$ cat src/rtl/fpm_arbiter.sv
// fpm_arbiter: round-robin front end that shares one combinational
// IEEE-754 single-precision multiplier between two requesters.
//
// Ports
//   clk, rst                  clock, asynchronous active-high reset
//   req0_valid/a/b/ready      requester 0 operand pair handshake
//   req1_valid/a/b/ready      requester 1 operand pair handshake
//   res_valid/data/id/ready   result handshake; res_id names the owner
//   busy                      high whenever an operation is in flight
//   op_count                  completed operations, wraps at 16 bits
//
// State table
//   IDLE | waiting for a valid requester; ready offered to the grantee
//   EXEC | operands held on the multiplier for EXEC_CYCLES cycles
//   DONE | result presented until the consumer accepts it

module fpm_arbiter #(
  parameter int EXEC_CYCLES = 1
) (
  input  logic        clk,
  input  logic        rst,
  input  logic        req0_valid,
  input  logic [31:0] req0_a,
  input  logic [31:0] req0_b,
  output logic        req0_ready,
  input  logic        req1_valid,
  input  logic [31:0] req1_a,
  input  logic [31:0] req1_b,
  output logic        req1_ready,
  output logic        res_valid,
  output logic [31:0] res_data,
  output logic        res_id,
  input  logic        res_ready,
  output logic        busy,
  output logic [15:0] op_count
);

  typedef enum logic [1:0] {IDLE, EXEC, DONE} state_t;

  localparam logic [3:0] EXEC_LAST = 4'(EXEC_CYCLES - 1);

  state_t      state, state_nxt;
  logic [31:0] op_a, op_b, fpm_out;
  logic [3:0]  exec_cnt;
  logic        owner, last_grant, grant, any_valid;
  logic        accept, exec_last, res_fire;

  fpm u_fpm (
    .Num1      (op_a),
    .Num2      (op_b),
    .final_res (fpm_out)
  );

  // On a tie the grant goes to whoever did not win last time.
  assign any_valid = req0_valid | req1_valid;
  assign grant     = (req0_valid & req1_valid) ? ~last_grant : ~req0_valid;

  // Ready is gated by rst so nothing is offered while reset is held.
  assign accept     = (state == IDLE) & any_valid & ~rst;
  assign req0_ready = accept & ~grant;
  assign req1_ready = accept & grant;

  assign exec_last = (state == EXEC) && (exec_cnt == EXEC_LAST);
  assign res_fire  = (state == DONE) & res_ready;
  assign res_valid = (state == DONE);
  assign busy      = (state != IDLE);

  always_comb begin
    state_nxt = state;
    case (state)
      IDLE:    if (accept)    state_nxt = EXEC;
      EXEC:    if (exec_last) state_nxt = DONE;
      DONE:    if (res_fire)  state_nxt = IDLE;
      default: state_nxt = IDLE;
    endcase
  end

  always_ff @(posedge clk or posedge rst) begin
    if (rst) state <= IDLE;
    else     state <= state_nxt;
  end

  always_ff @(posedge clk or posedge rst) begin
    if (rst) begin
      op_a       <= '0;
      op_b       <= '0;
      owner      <= 1'b0;
      last_grant <= 1'b1;
      exec_cnt   <= '0;
      res_data   <= '0;
      res_id     <= 1'b0;
      op_count   <= '0;
    end else begin
      if (accept) begin
        op_a       <= grant ? req1_a : req0_a;
        op_b       <= grant ? req1_b : req0_b;
        owner      <= grant;
        last_grant <= grant;
        exec_cnt   <= '0;
      end else if ((state == EXEC) && !exec_last) begin
        exec_cnt <= exec_cnt + 4'd1;
      end
      if (exec_last) begin
        res_data <= fpm_out;
        res_id   <= owner;
      end
      if (res_fire) op_count <= op_count + 16'd1;
    end
  end

endmodule

// fpm: combinational IEEE-754 single-precision multiply, round to nearest
// even. Subnormal inputs and underflowing results are flushed to signed
// zero; overflow saturates to signed infinity; any NaN or inf*0 gives the
// canonical quiet NaN.
//
// Ports
//   Num1, Num2   operands
//   final_res    product
module fpm (
  input  logic [31:0] Num1,
  input  logic [31:0] Num2,
  output logic [31:0] final_res
);

  logic              sign;
  logic [7:0]        e1, e2;
  logic [22:0]       f1, f2;
  logic              nan_in, inf_in, zero_in;
  logic [47:0]       ma, mb, prod;
  logic [23:0]       sig, sig_f;
  logic [24:0]       sig_r;
  logic              rnd_bit, sticky, rnd_up;
  logic signed [9:0] exp_n, exp_r;

  assign sign = Num1[31] ^ Num2[31];
  assign e1   = Num1[30:23];
  assign e2   = Num2[30:23];
  assign f1   = Num1[22:0];
  assign f2   = Num2[22:0];

  assign nan_in  = ((e1 == 8'hFF) && (f1 != '0)) || ((e2 == 8'hFF) && (f2 != '0));
  assign inf_in  = (e1 == 8'hFF) || (e2 == 8'hFF);
  assign zero_in = (e1 == 8'h00) || (e2 == 8'h00);

  always_comb begin
    ma   = {24'b0, 1'b1, f1};
    mb   = {24'b0, 1'b1, f2};
    prod = ma * mb;

    // Significand product lies in [1,4); normalise to 24 bits.
    if (prod[47]) begin
      sig     = prod[47:24];
      rnd_bit = prod[23];
      sticky  = |prod[22:0];
    end else begin
      sig     = prod[46:23];
      rnd_bit = prod[22];
      sticky  = |prod[21:0];
    end

    exp_n  = $signed({2'b00, e1}) + $signed({2'b00, e2}) - 10'sd127
             + $signed({9'b0, prod[47]});
    rnd_up = rnd_bit & (sticky | sig[0]);
    sig_r  = {1'b0, sig} + {24'b0, rnd_up};

    if (sig_r[24]) begin
      sig_f = sig_r[24:1];
      exp_r = exp_n + 10'sd1;
    end else begin
      sig_f = sig_r[23:0];
      exp_r = exp_n;
    end

    final_res = {sign, exp_r[7:0], sig_f[22:0]};
    if (nan_in || (inf_in && zero_in)) final_res = 32'h7FC0_0000;
    else if (inf_in)                   final_res = {sign, 8'hFF, 23'b0};
    else if (zero_in)                  final_res = {sign, 31'b0};
    else if (exp_r >= 10'sd255)        final_res = {sign, 8'hFF, 23'b0};
    else if (exp_r <= 10'sd0)          final_res = {sign, 31'b0};
  end

endmodule
$ cat config.mk
export PLATFORM = ihp-sg13g2
export DESIGN_NAME = fpm_arbiter
export DESIGN_NICKNAME = d
export VERILOG_FILES = /design/src/rtl/fpm_arbiter.sv
export SDC_FILE = /design/constraint.sdc
export NUM_CORES = 2
export LEC_CHECK = 0
export BUFFER_PORTS_ARGS = -buffer_cell sg13g2_buf_1
export CAP_MARGIN = 15
export CORE_ASPECT_RATIO = 0.6
export CORE_UTILIZATION = 40
export CTS_CLUSTER_SIZE = 4
export DETAILED_ROUTE_END_ITERATION = 6
export SLEW_MARGIN = 20
export SYNTH_ARGS = -nofsm -noshare
export SYNTH_HDL_FRONTEND = slang
export SYNTH_SLANG_ARGS = --single-unit
export TNS_END_PERCENT = 50
$ cat constraint.sdc
create_clock -name clk -period 9.3 [get_ports clk]
set_input_delay 0.465 -clock clk [delete_from_list [all_inputs] [get_ports clk]]
set_output_delay 0.465 -clock clk [all_outputs]
set_load 0.01 [all_outputs]
# --- Word level (Yosys, flattened, before mapping) ---
# Cells that the tools add are included.
totals:
  register_bits: 121
  in_bits: 133
op_classes:
  addsub: 7
  multipliers: 1
  magnitude_cmp: 2
  eq_ne: 7
  mux: 19
  bitwise_logic: 14
  reduce_logical: 21
ops:
  columns: ["operator", "n"]
  rows:
  - ["$mux W31", 4]
  - ["$mux W32", 3]
  - ["$mul A24 B24 Y48", 1]
  - ["$reduce_bool A23 Y1", 2]
  - ["$add A24 B1 Y25", 1]
  - ["$mux W24", 1]
  - ["$mux W23", 1]
  - ["$reduce_or A23 Y1", 1]
  - ["$reduce_or A22 Y1", 1]
  - ["$add A16 B1 Y16 const B", 1]
  - ["$eq A8 B8 Y1 const B", 2]
  - ["$logic_not A8 Y1", 2]
  - ["$add A10 B2 Y10", 1]
  - ["$add A10 B2 Y10 const B", 1]
  - ["$ge A10 B9 Y1 const B", 1]
  - ["$le A10 B1 Y1 const B", 1]
  - ["$mux W10", 1]
  - ["$sub A10 B8 Y10 const B", 1]
  - ["$add A8 B8 Y9", 1]
  - ["$mux W4", 2]
  - ["$and A1 B1 Y1", 7]
  - ["$mux W2", 3]
  - ["$pmux W2 S3", 1]
  - ["$logic_and A1 B1 Y1", 5]
  - ["other kinds (15)", 26]

# --- Logic depth before layout (Yosys ltp) ---
depth:
  depth_word: 13
  mapped_depth: 51
  mapped_depth_nobuf: 32

# --- Modules after synthesis ---
# From an unflattened synthesis, not the netlist that was laid out.
hier_totals:
  hier_cells: 6351
  area_unflattened_um2: 71928.4
modules_own_cells:
  columns: ["mod", "instances", "cells_per_inst", "area_each_um2", "seq_area_each_um2"]
  rows:
  - ["fpm", 1, 5978, 62085.3, 0.0]
  - ["fpm_arbiter", 1, 373, 9843.1, 5927.6]

# --- Worst setup path before layout ---
# No wires, ideal clock.
synth_timing:
  path_kind: "register -> register"
  from: "register op_a[1]"
  to: "register res_data[16]"
  t_arrival_ns: 5.507
  required_ns: 9.181
  path_slack_ns: 3.674
  stages_incl_launch_ff: 49
  n_path_buf: 16
  synth_period_minus_slack_ns: 5.626
  path_cell_list: "dfrbpq_1 -> buf_4 -> nand2_1 -> xor2_1 -> xor2_1 -> xnor2_1 -> xnor2_1 -> mux2_1 -> buf_2 -> and4_1 -> mux2_1 -> buf_4 -> or2_1 -> buf_2 -> xnor2_1 -> xnor2_1 -> xnor2_1 -> or2_2 -> [13 not listed] -> nor4_2 -> buf_8 -> nand4_1 -> buf_4 -> nor4_2 -> buf_8 -> and4_1 -> buf_8 -> o21ai_1 -> buf_2 -> xnor2_1 -> and2_1 -> nand4_1 -> nand2b_2 -> nor3_2 -> buf_8 -> buf_16 -> a21o_1"
synth_between:
  elab_chain_cells: 13
  elab_cells_between_ends: 24
synth_rtl:
  columns: ["item", "line", "source"]
  rows:
  - ["start, declared", "43", "logic [31:0] op_a, op_b, fpm_out;"]
  - ["start signal, assigned", "95", "op_a <= grant ? req1_a : req0_a;"]
  - ["$mul A24 B24 Y48", "150", "prod = ma * mb;"]
  - ["$reduce_or A23 Y1 / $reduce_or A22 Y1 (equally long branches)", "156, 160", null]
  - ["$mux W1", "153", "if (prod[47]) begin"]
  - ["$or A1 B1 Y1", "165", "rnd_up = rnd_bit & (sticky | sig[0]);"]
  - ["$and A1 B1 Y1", "165", null]
  - ["$add A24 B1 Y25", "166", "sig_r = {1'b0, sig} + {24'b0, rnd_up};"]
  - ["$mux W10", "168", "if (sig_r[24]) begin"]
  - ["$le A10 B1 Y1", "181", "else if (exp_r <= 10'sd0) final_res = {sign, 31'b0};"]
  - ["$mux W31", "181", null]
  - ["$mux W31", "180", "else if (exp_r >= 10'sd255) final_res = {sign, 8'hFF, 23'b0};"]
  - ["$mux W31", "179", "else if (zero_in) final_res = {sign, 31'b0};"]
  - ["$mux W31", "178", "else if (inf_in) final_res = {sign, 8'hFF, 23'b0};"]
  - ["$mux W32 *", "177", "if (nan_in || (inf_in && zero_in)) final_res = 32'h7FC0_0000;"]
  - ["end signal, assigned", "104", "res_data <= fpm_out;"]
  - ["end, declared", "31", "output logic [31:0] res_data,"]
# Mark *: on every way between the ends. The rest lies on a longest branch, timed or not.
# A chain may end at the register's enable or synchronous reset.

# --- Worst setup path in the final report ---
layout_timing:
  from: "register op_a[2]"
  to: "register res_data[19]"
# The elaborated chain is that of the path after synthesis.

==> impl_metrics.yaml <==
global_route:
  gr-usage-all-layers_pct: 11.2
  grt_start_max_net_pins: 17
  global_route.overflow_total: 0
  grt_pass1_wl_um: 295000
  antenna_violations_before_repair: 1
  number_of_global_route_vias_before_repair: 43700
die:
  dieArea_mm2: 0.217
  boundaryPins: 186
  core_region_area_mm2: 0.182
  initial_util_pct: 40.5
  die_width_um: 590
  well_tap_count: 0
  row_count: 87
  die_height_um: 368
sta:
  setup_viol: 0
  post-route-min-period_ns: 7.99
  setup_tns_ns: 0
  worst_clock_skew_ns: 0.0248
  worstMarginPinSlew_ns: 0.933
  layout_worst_path_cycle_share_pct: 85.9
  max_freq_mhz: 125
  holdWs_ns: 0.275
  report.final.hold_viol_count: 0
  drv_fanout: 1
  grt_setup_unrepaired: "no"
  timing.slew.headroom_pct: 62.8
  report.final.slew_viol_count: 0
outcome:
  violated_checks: "fanout limit"
  status: "finished with violations"
layout:
  synthesis_to_layout_area_growth_pct: -2.81
  layout.cells.most_common_list: "sg13g2_nand2_1, sg13g2_xnor2_1, sg13g2_buf_1"
  fin_nets: 6738
  post_route_cells_drive_above_1_share_pct: 1.26
  layout.cells.most_common: "sg13g2_nand2_1"
  final_core_utilization_pct: 39.4
  fillCellCount: 12100
synth:
  synth_top_cell_area_share_pct: 14.0
  yosysSeqAreaShare_pct: 8.02
  synthTopCellsByArea: "sg13g2_xnor2_1, sg13g2_nand2_1, sg13g2_dfrbpq_1, sg13g2_o21ai_1, sg13g2_xor2_1"
  synthDominantAreaCellType: "sg13g2_xnor2_1"
  cell_area_after_synthesis_mm2: 0.0739
  mappedNetlistNets: 6830
  ys_dominant_reg_cell: "sg13g2_dfrbpq_1"
  synthesis.area_per_instance_um2: 11.0
  synthesis.yosys.warnings: 1
  netlist_instances: 6697
  number_of_storage_elements_in_the_synthesis_netlist: 121
  synth.lib_cells_used.distinct: 39
drt:
  via_count: 45200
  drt_first_iter_violations: 3115
  routedWlPerCell_um: 29.9
  drc_errors: 0
  final_antenna_net_count: 0
  routed_wirelength_um: 198000
  drt_pre_antenna_iters: 5
  via_per_inst: 6.84
place:
  gp_congestion: 0.539
  port_buffers: 185
  place_hpwl_um: 168000
setup_path:
  crit_top_cell: "sg13g2_buf_1"
  cp-end-kind: "register"
  crit_slowest_cell: "sg13g2_xor2_1"
  critPathRequiredTime_ns: 9.49
  slowest_delay_ns: 0.39
  cp_num_buf_inv: 7
  criticalPathCategory: "reg -> reg"
  kind_of_cell_adding_the_most_delay_to_the_critical_path: "simple AND/OR/NAND/NOR gates"
  timing.critical_path.arrival_ns: 8.18
  cp-start-kind: "register"
  worst-path-max-fanout: 8
clock_tree:
  clock_sink_count: 121
  cts_root_buffer: "sg13g2_buf_16"
  htreeDepth: 5
  clk_pin_slew_ns: 0.02
  cts.hold.buffers_added: 0
  clockBufferDepth: 3
  tritoncts_clock_tree: "done"
  clk_latency_ns: 0.31
  cts-buffers-inserted: 49
  cts.repair.resized: 0
  post_cts.repair.setup_buffers: 0
worst_hold_path:
  min-delay-path-class: "reg -> reg"
flow_run:
  maxCapViolCount: 0
sequential cells by signal (all words and copies together) (netlist names):
name / flops
owner: 1
exec_cnt: 4
state: 2
res_data: 32
op_count: 16
res_id: 1
last_grant: 1
op_a: 32
op_b: 32
layer usage:
layer	wire length, µm	GRT usage, %	up-vias
Metal5	2470	0.451	-
Metal2	79400	21.5	21000
Metal4	9580	0.287	86
Metal3	106000	22.4	1650
Metal1	-	-	22500
area by class of cell:
class | count | area (µm²) | area share [%]
timing repair buffer | 689 | 5000 | 6.96
antenna | 1 | 5.44 | 0.00758
clock buffer | 49 | 2220 | 3.10
multi-input combinational | 5585 | 57700 | 80.4
inverter | 159 | 867 | 1.21
clock inverter | 7 | 38.1 | 0.0531
sequential | 121 | 5930 | 8.25
metrics by stage:
step / worst slack, ns / std cells / area [µm²]
floorplan: 3.67 / 6697 / 73900
global placement: 1.82 / 6554 / 69500
detailed placement: 1.52 / 6554 / 69500
CTS: 1.58 / 6610 / 71800
global route: 0.706 / 6611 / 71800
finish: 1.31 / 6611 / 71800
Yosys cell counts (67+ instances only):
library cell,number
sg13g2_xnor2_1,712
sg13g2_nand4_1,178
sg13g2_dfrbpq_1,121
sg13g2_a221oi_1,128
sg13g2_xor2_1,279
sg13g2_nand3_1,202
sg13g2_a22oi_1,270
sg13g2_nand2_1,1040
sg13g2_o21ai_1,581
sg13g2_buf_8,113
sg13g2_mux2_1,67
sg13g2_nor2_1,385
sg13g2_buf_4,119
sg13g2_buf_2,140
sg13g2_nand2b_1,163
sg13g2_or2_1,150
sg13g2_inv_1,158
sg13g2_a21oi_1,390
sg13g2_and3_1,78
sg13g2_and2_1,223
sg13g2_buf_1,451
sg13g2_a21o_1,215
sg13g2_nor3_1,134
sg13g2_nor2b_1,111
logic make-up after synthesis:
group	Yosys count	share of synthesized area, %
buffers and inverters	991	13.8
and+or+nand+nor	2938	34.8
muxes	67	1.65
DFF	121	8.02
xor gates and xnor gates	991	19.5
AOI/OAI and AO/OA	1589	22.2
final timing paths:
path | to | depth (start not counted) | startpoint | slack [ns]
worst max-delay path | res_data[19]$_DFFE_PP0P_ | 38 | op_a[2]$_DFFE_PP0P_ | 1.31
worst min register to register | op_count[15]$_DFFE_PP0P_ | 1 | op_count[15]$_DFFE_PP0P_ | 0.27
max in group asynchronous | op_a[16]$_DFFE_PP0P_ | 8 | rst | 7.41
worst min-delay path | op_count[15]$_DFFE_PP0P_ | 1 | op_count[15]$_DFFE_PP0P_ | 0.27
worst max register to register | res_data[19]$_DFFE_PP0P_ | 38 | op_a[2]$_DFFE_PP0P_ | 1.31
min in group asynchronous | exec_cnt[0]$_DFFE_PP0P_ | 2 | rst | 0.55
Power is left out: the tool's default activity adds up to more than one toggle a clock period on the data nets, which glitch-free logic cannot reach.
